**src/rtl/sort_4_if.sv**
```systemverilog
// Bundle of the sort_4 input set and sorted result.
// The master drives a set to be sorted; the slave (the sorter) returns the ordered set.
interface sort_4_if #(
    parameter int WIDTH = 4
);
    logic             in_valid;
    logic [WIDTH-1:0] a;
    logic [WIDTH-1:0] b;
    logic [WIDTH-1:0] c;
    logic [WIDTH-1:0] d;
    logic             out_valid;
    logic [WIDTH-1:0] ra;
    logic [WIDTH-1:0] rb;
    logic [WIDTH-1:0] rc;
    logic [WIDTH-1:0] rd;

    modport master (
        output in_valid, a, b, c, d,
        input  out_valid, ra, rb, rc, rd
    );

    modport slave (
        input  in_valid, a, b, c, d,
        output out_valid, ra, rb, rc, rd
    );
endinterface

```
**src/rtl/sort_4.sv**
```systemverilog
// Pipelined four-input unsigned sorting network with 3-cycle latency.
// The network uses five compare-exchange units; each stage's data loads only when that stage carries a valid set.
module sort_4 #(
    parameter int WIDTH = 4
) (
    input  logic     clk,
    input  logic     rst_n,
    sort_4_if.slave  bus
);
    // Input capture register, followed by the three CE stages.
    // The capture register sets the result at edge N+3.
    logic             r_v0;
    logic             r_v1;
    logic             r_v2;
    logic             r_v3;
    logic [WIDTH-1:0] r_x0, r_x1, r_x2, r_x3;
    logic [WIDTH-1:0] r_s1_0, r_s1_1, r_s1_2, r_s1_3;
    logic [WIDTH-1:0] r_s2_0, r_s2_1, r_s2_2, r_s2_3;
    logic [WIDTH-1:0] r_ra, r_rb, r_rc, r_rd;

    logic [WIDTH-1:0] w_s1_0, w_s1_1, w_s1_2, w_s1_3;
    logic [WIDTH-1:0] w_s2_0, w_s2_1, w_s2_2, w_s2_3;
    logic [WIDTH-1:0] w_s3_1, w_s3_2;

    always_comb begin
        w_s1_0 = r_x0;
        w_s1_1 = r_x1;
        w_s1_2 = r_x2;
        w_s1_3 = r_x3;
        if (r_x1 < r_x0) begin
            w_s1_0 = r_x1;
            w_s1_1 = r_x0;
        end
        if (r_x3 < r_x2) begin
            w_s1_2 = r_x3;
            w_s1_3 = r_x2;
        end
    end

    always_comb begin
        w_s2_0 = r_s1_0;
        w_s2_1 = r_s1_1;
        w_s2_2 = r_s1_2;
        w_s2_3 = r_s1_3;
        if (r_s1_2 < r_s1_0) begin
            w_s2_0 = r_s1_2;
            w_s2_2 = r_s1_0;
        end
        if (r_s1_3 < r_s1_1) begin
            w_s2_1 = r_s1_3;
            w_s2_3 = r_s1_1;
        end
    end

    always_comb begin
        w_s3_1 = r_s2_1;
        w_s3_2 = r_s2_2;
        if (r_s2_2 < r_s2_1) begin
            w_s3_1 = r_s2_2;
            w_s3_2 = r_s2_1;
        end
    end

    always_ff @(posedge clk or negedge rst_n) begin
        if (!rst_n) begin
            r_v0   <= 1'b0;
            r_v1   <= 1'b0;
            r_v2   <= 1'b0;
            r_v3   <= 1'b0;
            r_x0   <= '0;
            r_x1   <= '0;
            r_x2   <= '0;
            r_x3   <= '0;
            r_s1_0 <= '0;
            r_s1_1 <= '0;
            r_s1_2 <= '0;
            r_s1_3 <= '0;
            r_s2_0 <= '0;
            r_s2_1 <= '0;
            r_s2_2 <= '0;
            r_s2_3 <= '0;
            r_ra   <= '0;
            r_rb   <= '0;
            r_rc   <= '0;
            r_rd   <= '0;
        end else begin
            r_v0 <= bus.in_valid;
            r_v1 <= r_v0;
            r_v2 <= r_v1;
            r_v3 <= r_v2;
            if (bus.in_valid) begin
                r_x0 <= bus.a;
                r_x1 <= bus.b;
                r_x2 <= bus.c;
                r_x3 <= bus.d;
            end
            if (r_v0) begin
                r_s1_0 <= w_s1_0;
                r_s1_1 <= w_s1_1;
                r_s1_2 <= w_s1_2;
                r_s1_3 <= w_s1_3;
            end
            if (r_v1) begin
                r_s2_0 <= w_s2_0;
                r_s2_1 <= w_s2_1;
                r_s2_2 <= w_s2_2;
                r_s2_3 <= w_s2_3;
            end
            if (r_v2) begin
                r_ra <= r_s2_0;
                r_rb <= w_s3_1;
                r_rc <= w_s3_2;
                r_rd <= r_s2_3;
            end
        end
    end

    assign bus.out_valid = r_v3;
    assign bus.ra        = r_ra;
    assign bus.rb        = r_rb;
    assign bus.rc        = r_rc;
    assign bus.rd        = r_rd;
endmodule

```
**src/flat_wrapper.sv**
```systemverilog
// flat-port wrapper written by rule: the top's interface ports become plain ports
module sort_4_flat 
#(
    parameter int WIDTH = 4
)
  (clk, rst_n, bus_in_valid, bus_a, bus_b, bus_c, bus_d, bus_out_valid, bus_ra, bus_rb, bus_rc, bus_rd);
  sort_4_if #(.WIDTH(WIDTH)) bus_i ();
  input  logic clk;
  input  logic rst_n;
  input wire logic [$bits(bus_i.in_valid)-1:0] bus_in_valid;
  input wire logic [$bits(bus_i.a)-1:0] bus_a;
  input wire logic [$bits(bus_i.b)-1:0] bus_b;
  input wire logic [$bits(bus_i.c)-1:0] bus_c;
  input wire logic [$bits(bus_i.d)-1:0] bus_d;
  output wire logic [$bits(bus_i.out_valid)-1:0] bus_out_valid;
  output wire logic [$bits(bus_i.ra)-1:0] bus_ra;
  output wire logic [$bits(bus_i.rb)-1:0] bus_rb;
  output wire logic [$bits(bus_i.rc)-1:0] bus_rc;
  output wire logic [$bits(bus_i.rd)-1:0] bus_rd;
  assign bus_i.in_valid = bus_in_valid;
  assign bus_i.a = bus_a;
  assign bus_i.b = bus_b;
  assign bus_i.c = bus_c;
  assign bus_i.d = bus_d;
  assign bus_out_valid = bus_i.out_valid;
  assign bus_ra = bus_i.ra;
  assign bus_rb = bus_i.rb;
  assign bus_rc = bus_i.rc;
  assign bus_rd = bus_i.rd;
  sort_4 #(.WIDTH(WIDTH)) u_core (.clk(clk), .rst_n(rst_n), .bus(bus_i));
endmodule
```
**config.mk**
```make
export PLATFORM = ihp-sg13g2
export DESIGN_NAME = sort_4_flat
export DESIGN_NICKNAME = d
export VERILOG_FILES = /design/src/rtl/sort_4_if.sv /design/src/rtl/sort_4.sv /design/src/flat_wrapper.sv
export SDC_FILE = /design/constraint.sdc
export NUM_CORES = 1
export LEC_CHECK = 0
export BUFFER_PORTS_ARGS = -buffer_cell sg13g2_buf_4
export CAP_MARGIN = 20
export CELL_PAD_IN_SITES_DETAIL_PLACEMENT = 1
export CELL_PAD_IN_SITES_GLOBAL_PLACEMENT = 2
export CORE_AREA = 18 18 140 143
export CTS_BUF_LIST = sg13g2_buf_4 sg13g2_buf_8 sg13g2_buf_16
export DETAILED_ROUTE_END_ITERATION = 6
export DIE_AREA = 0 0 158 161
export PLACE_DENSITY = 0.95
export RECOVER_POWER = 50
export SLEW_MARGIN = 15
export SYNTH_ARGS = -nofsm -noshare
export SYNTH_HDL_FRONTEND = slang
export SYNTH_SLANG_ARGS = --single-unit
export TNS_END_PERCENT = 30
```
**constraint.sdc**
```tcl
create_clock -name clk -period 1.4 [get_ports clk]
set_input_delay 0.21 -clock clk [delete_from_list [all_inputs] [get_ports clk]]
set_output_delay 0.21 -clock clk [all_outputs]
set_load 0.05 [all_outputs]
```
## Yosys cells after proc, flatten, opt, wreduce, memory -nomap -nowiden

Index checks and enable logic that the tools add are counted.

- Magnitude comparators: 5
- Mux-type cells: 10

Operators by type and width:

| kind | number |
|---|---|
| 2-to-1 mux 4 bit | 10 |
| less-than comparator 4 bit | 5 |

- Register bits after elaboration: 68
- Input port bits: 19

## Longest topological paths before layout

- Depth after elaboration: 2
- Mapped depth: 5

## Worst setup path before layout

Ideal clock, no wire load.

- Kind: reg2reg
- Start: register u_core.r_s1_0[2]
- End: register u_core.r_s2_0[0]
- Setup time: 0.120 ns
- Arrival time: 0.719 ns
- Path slack: 0.561 ns
- Stages on the path, launching flop included: 6
- Buffers on the path: 0
- Clock period less this slack: 0.839 ns
- Cell sequence: dfrbpq_1 -> nand2b_1 -> nand2_1 -> a221oi_1 -> o21ai_1 -> nand3_1

- Cells in the longest elaborated chain, start to end: 2

RTL lines:

| element | line | source |
|---|---|---|
| start: declaration | sort_4.sv:17 | `logic [WIDTH-1:0] r_s1_0, r_s1_1, r_s1_2, r_s1_3;` |
| start signal: assignment | sort_4.sv:98 | `r_s1_0 <= w_s1_0;` |
| less-than comparator 4 bit | sort_4.sv:45 | `if (r_s1_2 < r_s1_0) begin` |
| 2-to-1 mux 4 bit | sort_4.sv:45 |  |
| end signal: assignment | sort_4.sv:104 | `r_s2_0 <= w_s2_0;` |
| end: declaration | sort_4.sv:18 | `logic [WIDTH-1:0] r_s2_0, r_s2_1, r_s2_2, r_s2_3;` |

No other way between the ends.
A chain may end at the register's enable or synchronous reset.

## Worst setup path in the final report

- Start: register u_core.r_x1[2]
- End: register u_core.r_s1_1[0]

- Cells in the longest elaborated chain, start to end: 2

RTL lines:

| element | line | source |
|---|---|---|
| start: declaration | sort_4.sv:16 | `logic [WIDTH-1:0] r_x0, r_x1, r_x2, r_x3;` |
| start signal: assignment | sort_4.sv:93 | `r_x1 <= bus.b;` |
| less-than comparator 4 bit | sort_4.sv:30 | `if (r_x1 < r_x0) begin` |
| 2-to-1 mux 4 bit | sort_4.sv:30 |  |
| end signal: assignment | sort_4.sv:99 | `r_s1_1 <= w_s1_1;` |
| end: declaration | sort_4.sv:17 |  |

No other way between the ends.

==> metrics.md <==
| Metric | Value |
|---|---|
| Run status | `finished with violations` |
| Failing checks | `fanout limit` |
| Maximum buffer depth of the clock tree | `2` |
| Slack of the worst reg-to-reg path | `350 ps` |
| Total CTS buffers | `17` |
| Aggregate routed wire length | `11.6 mm` |
| Metal3 Track Usage GR | `0.0905` |
| Hold violation count in the final report | `0` |
| Synthesis-stage register bit count | `68` |
| Reg area | `3330 um^2` |
| Startpoint type of the worst setup path | `flip-flop` |
| Post-synth net total | `394` |
| Floorplan Core Area | `14700 um^2` |
| Routed vias/inst | `6.01` |
| Detailed-router iteration count before antenna repair | `4` |
| Wire length of the first global-routing pass | `19.3 mm` |
| Period Utilization, post-route | `0.748` |
| CTS clock-pin slew for the worst setup and hold paths | `30 ps` |
| Setup_tns | `0 ps` |
| Setup Viol. Count Final | `0` |
| Residual DRC | `0` |
| Type of the worst setup path | `flip-flop to flip-flop` |
| Die ar. | `25400 um^2` |
| Fraction of layout cells with a size suffix above 1 | `0.126` |
| Skew final | `17.1 ps` |
| Sink count of the clock tree | `68` |
| Kind of capture point of the worst setup path | `flip-flop` |
| Slowest stage delay, CP | `290 ps` |
| Minimum period implied by the final worst setup slack | `1050 ps` |
| Initial antenna violation count | `0` |
| Via count of the first global-routing pass | `3008` |
| Top-Level Pins | `36` |
| Hold path start | `bus_in_valid` |
| Commonest non-fill, non-tap cells in the layout | `sg13g2_dfrbpq_1, sg13g2_o21ai_1, sg13g2_inv_1` |
| RSZ-0062 raised after global routing | `false` |
| Number of pins with negative max-slew slack in the final report | `0` |
| Via count | `2855` |
| Max_cap viols | `0` |
| Cell breakdown of the critical path | `nand2b_1 -> nand2_1 -> a221oi_1 -> o21ai_1 -> nand3_1` |
| Dominant delay contributor by cell family on the critical path | `compound AO/OA/AOI/OAI gates` |
| Largest net degree at the start of global routing | `17` |
| Slew @ Worst Pin | `342 ps` |
| Reg-to-reg startpoint | `u_core.r_x1[2]` |
| Metal2 layer usage reported by global route | `0.186` |
| Congestion Overflow GR | `0` |
| Synth Instances | `375` |
| Max-fanout violation count | `1` |
| DR iter-0 viols | `169` |
| Worst setup margin | `353 ps` |
| Global-route track usage on Metal4 | `0` |
| Standard-cell rows | `32` |
| Initial cell density of the core | `0.426` |
| Total global-route track usage | `0.0668` |
| Number of distinct library cell variants in the gate-level netlist after synthesis | `20` |
| # diodes | `0` |
| Normalized max-slew margin | `0.864` |
| HPWL after detailed placement | `8.60 mm` |
| Buffers plus inverters on the worst setup path | `0` |
| Latest clock arrival within the worst-skew pair | `460 ps` |
| HP Class | `input pin to flip-flop` |
| Fmax | `955 MHz` |
| Number of warnings issued by yosys | `1` |
| Required time reported for the critical path endpoint | `1740 ps` |
| Number of antenna-violating nets in the routed design | `0` |
| Total number of H-tree levels | `4` |
| Setup slack after placement | `378 ps` |
| Port Buffer Count | `35` |
| Die outline width | `158 um` |
| Busiest metal layer after global routing | `Metal2` |
| Hold Path Stages | `2` |
| Number of nets in the layout | `484` |
| Well tap count | `0` |
| Resize count post-CTS | `0` |
| Cell count of the worst reg-to-reg path | `5` |
| Placed Cells | `426` |
| Peak supply drop | `10500 uV` |
| Leak pwr | `437 nW` |
| Filler Cells Inserted | `948` |
| Worst EP arrival | `1380 ps` |
| Drt wl/cell | `24.3 um` |
| Most frequent standard cell in the layout excluding fill and tap cells | `sg13g2_dfrbpq_1` |
| Postcts setup bufs | `0` |
| Number of cells in the finished layout apart from fillers | `475` |
| Post-Syn Area | `6250 um^2` |
| Clock tree from TritonCTS | `built` |
| Slowest cell on the critical path | `sg13g2_a221oi_1` |
| Crit Reg-Reg Endpoint | `u_core.r_s1_1[0]` |
| Die height | `161 um` |
| Largest fanout of any net on the critical path | `8` |
| Clk Tree Root Cell | `sg13g2_buf_4` |
| Endpoint, Worst Hold | `u_core.r_v0` |
| Power density relative to cell area | `873 nW/um^2` |
| Share of the yosys chip area belonging to registers | `0.533` |
| Routability congestion estimate from global placement | `0.477` |
| Per-instance average area after synthesis | `16.7 um^2` |
| Area growth syn-to-layout | `27.9%` |
| Area of the multi-input gates | `2700 um^2` |
metrics by stage:
step | cell area, um^2 | hold WS (ps) | utilization | power [mW]
floorplan | 6250 | 201 | - | 4.09
global route | 8000 | 126 | 0.545 | 7.31
CTS | 8020 | 21.8 | 0.546 | 7.05
finish | 8000 | 118 | 0.545 | 6.99
global placement | 6890 | 283 | 0.469 | 4.48
detailed placement | 6890 | 285 | 0.469 | 4.53
synth_stat cells:
master            n  area share
sg13g2_nand3b_1   8       0.016
sg13g2_dfrbpq_1  68        0.53
sg13g2_o21ai_1   52       0.075
sg13g2_nor2b_1    8       0.012
sg13g2_nand3_1   37       0.054
sg13g2_a21oi_1   14       0.020
sg13g2_nor2b_2    2      0.0041
sg13g2_nor3_2     1      0.0026
sg13g2_mux2_1    21       0.061
sg13g2_and2_1    25       0.036
sg13g2_inv_1     26       0.023
sg13g2_buf_2      3      0.0044
sg13g2_nand2_1   33       0.038
sg13g2_buf_1      8      0.0093
sg13g2_a21oi_2    2      0.0046
sg13g2_nor3_1     4      0.0058
sg13g2_a22oi_1    9       0.016
sg13g2_nand2b_1  31       0.045
sg13g2_a221oi_1  12       0.028
sg13g2_nor2_1    11       0.013
cells by family (layout without fill, tap and decap cells):
| logic type | count (synthesis) | count (layout) | share of synthesized area |
|---|---|---|---|
| AO/OA/AOI/OAI | 89 | 89 | 0.144 |
| buffers and inverters | 37 | 137 | 0.0363 |
| flip-flops | 68 | 68 | 0.533 |
| multiplexers | 21 | 21 | 0.0609 |
| AND/OR/NAND/NOR | 160 | 160 | 0.226 |
timing repair:
item | in CTS | in global routing
hold endpoints to repair | 19 | 0
hold buffers | 20 | 0
endpoints found under the setup margin | 0 | 0
per-layer routing:
| metal | routed length [um] | vias up |
|---|---|---|
| Metal1 | - | 1560 |
| Metal2 | 6860 | 1260 |
| Metal3 | 4380 | 35 |
| Metal4 | 310 | 0 |
| Metal5 | 0 | - |
power breakdown:
| group | switching, mW | total (mW) | internal, mW |
|---|---|---|---|
| combinational | 0.678 | 1.20 | 0.525 |
| sequential | 0.215 | 3.33 | 3.11 |
| clock | 0.682 | 2.45 | 1.77 |
how the worst max path moves through the flow:
stage / cells after the start / to / startpoint
floorplan: 5 / u_core.r_s2_0[0] / u_core.r_s1_0[2]
global placement: 5 / u_core.r_s1_1[0] / u_core.r_x1[2]
detailed placement: 5 / u_core.r_s1_1[0] / u_core.r_x1[2]
CTS: 5 / u_core.r_s1_1[0] / u_core.r_x1[2]
global route: 5 / u_core.r_s1_3[0] / u_core.r_x3[3]
finish: 5 / u_core.r_s1_1[0] / u_core.r_x1[2]
layout make-up:
type,instances,area share
clock buffer,17,0.0925
sequential,68,0.416
inverter,26,0.0177
multi-input combinational,270,0.337
clock inverter,12,0.00817
timing repair buffer,82,0.128
Power figures use the tool's default switching activity.
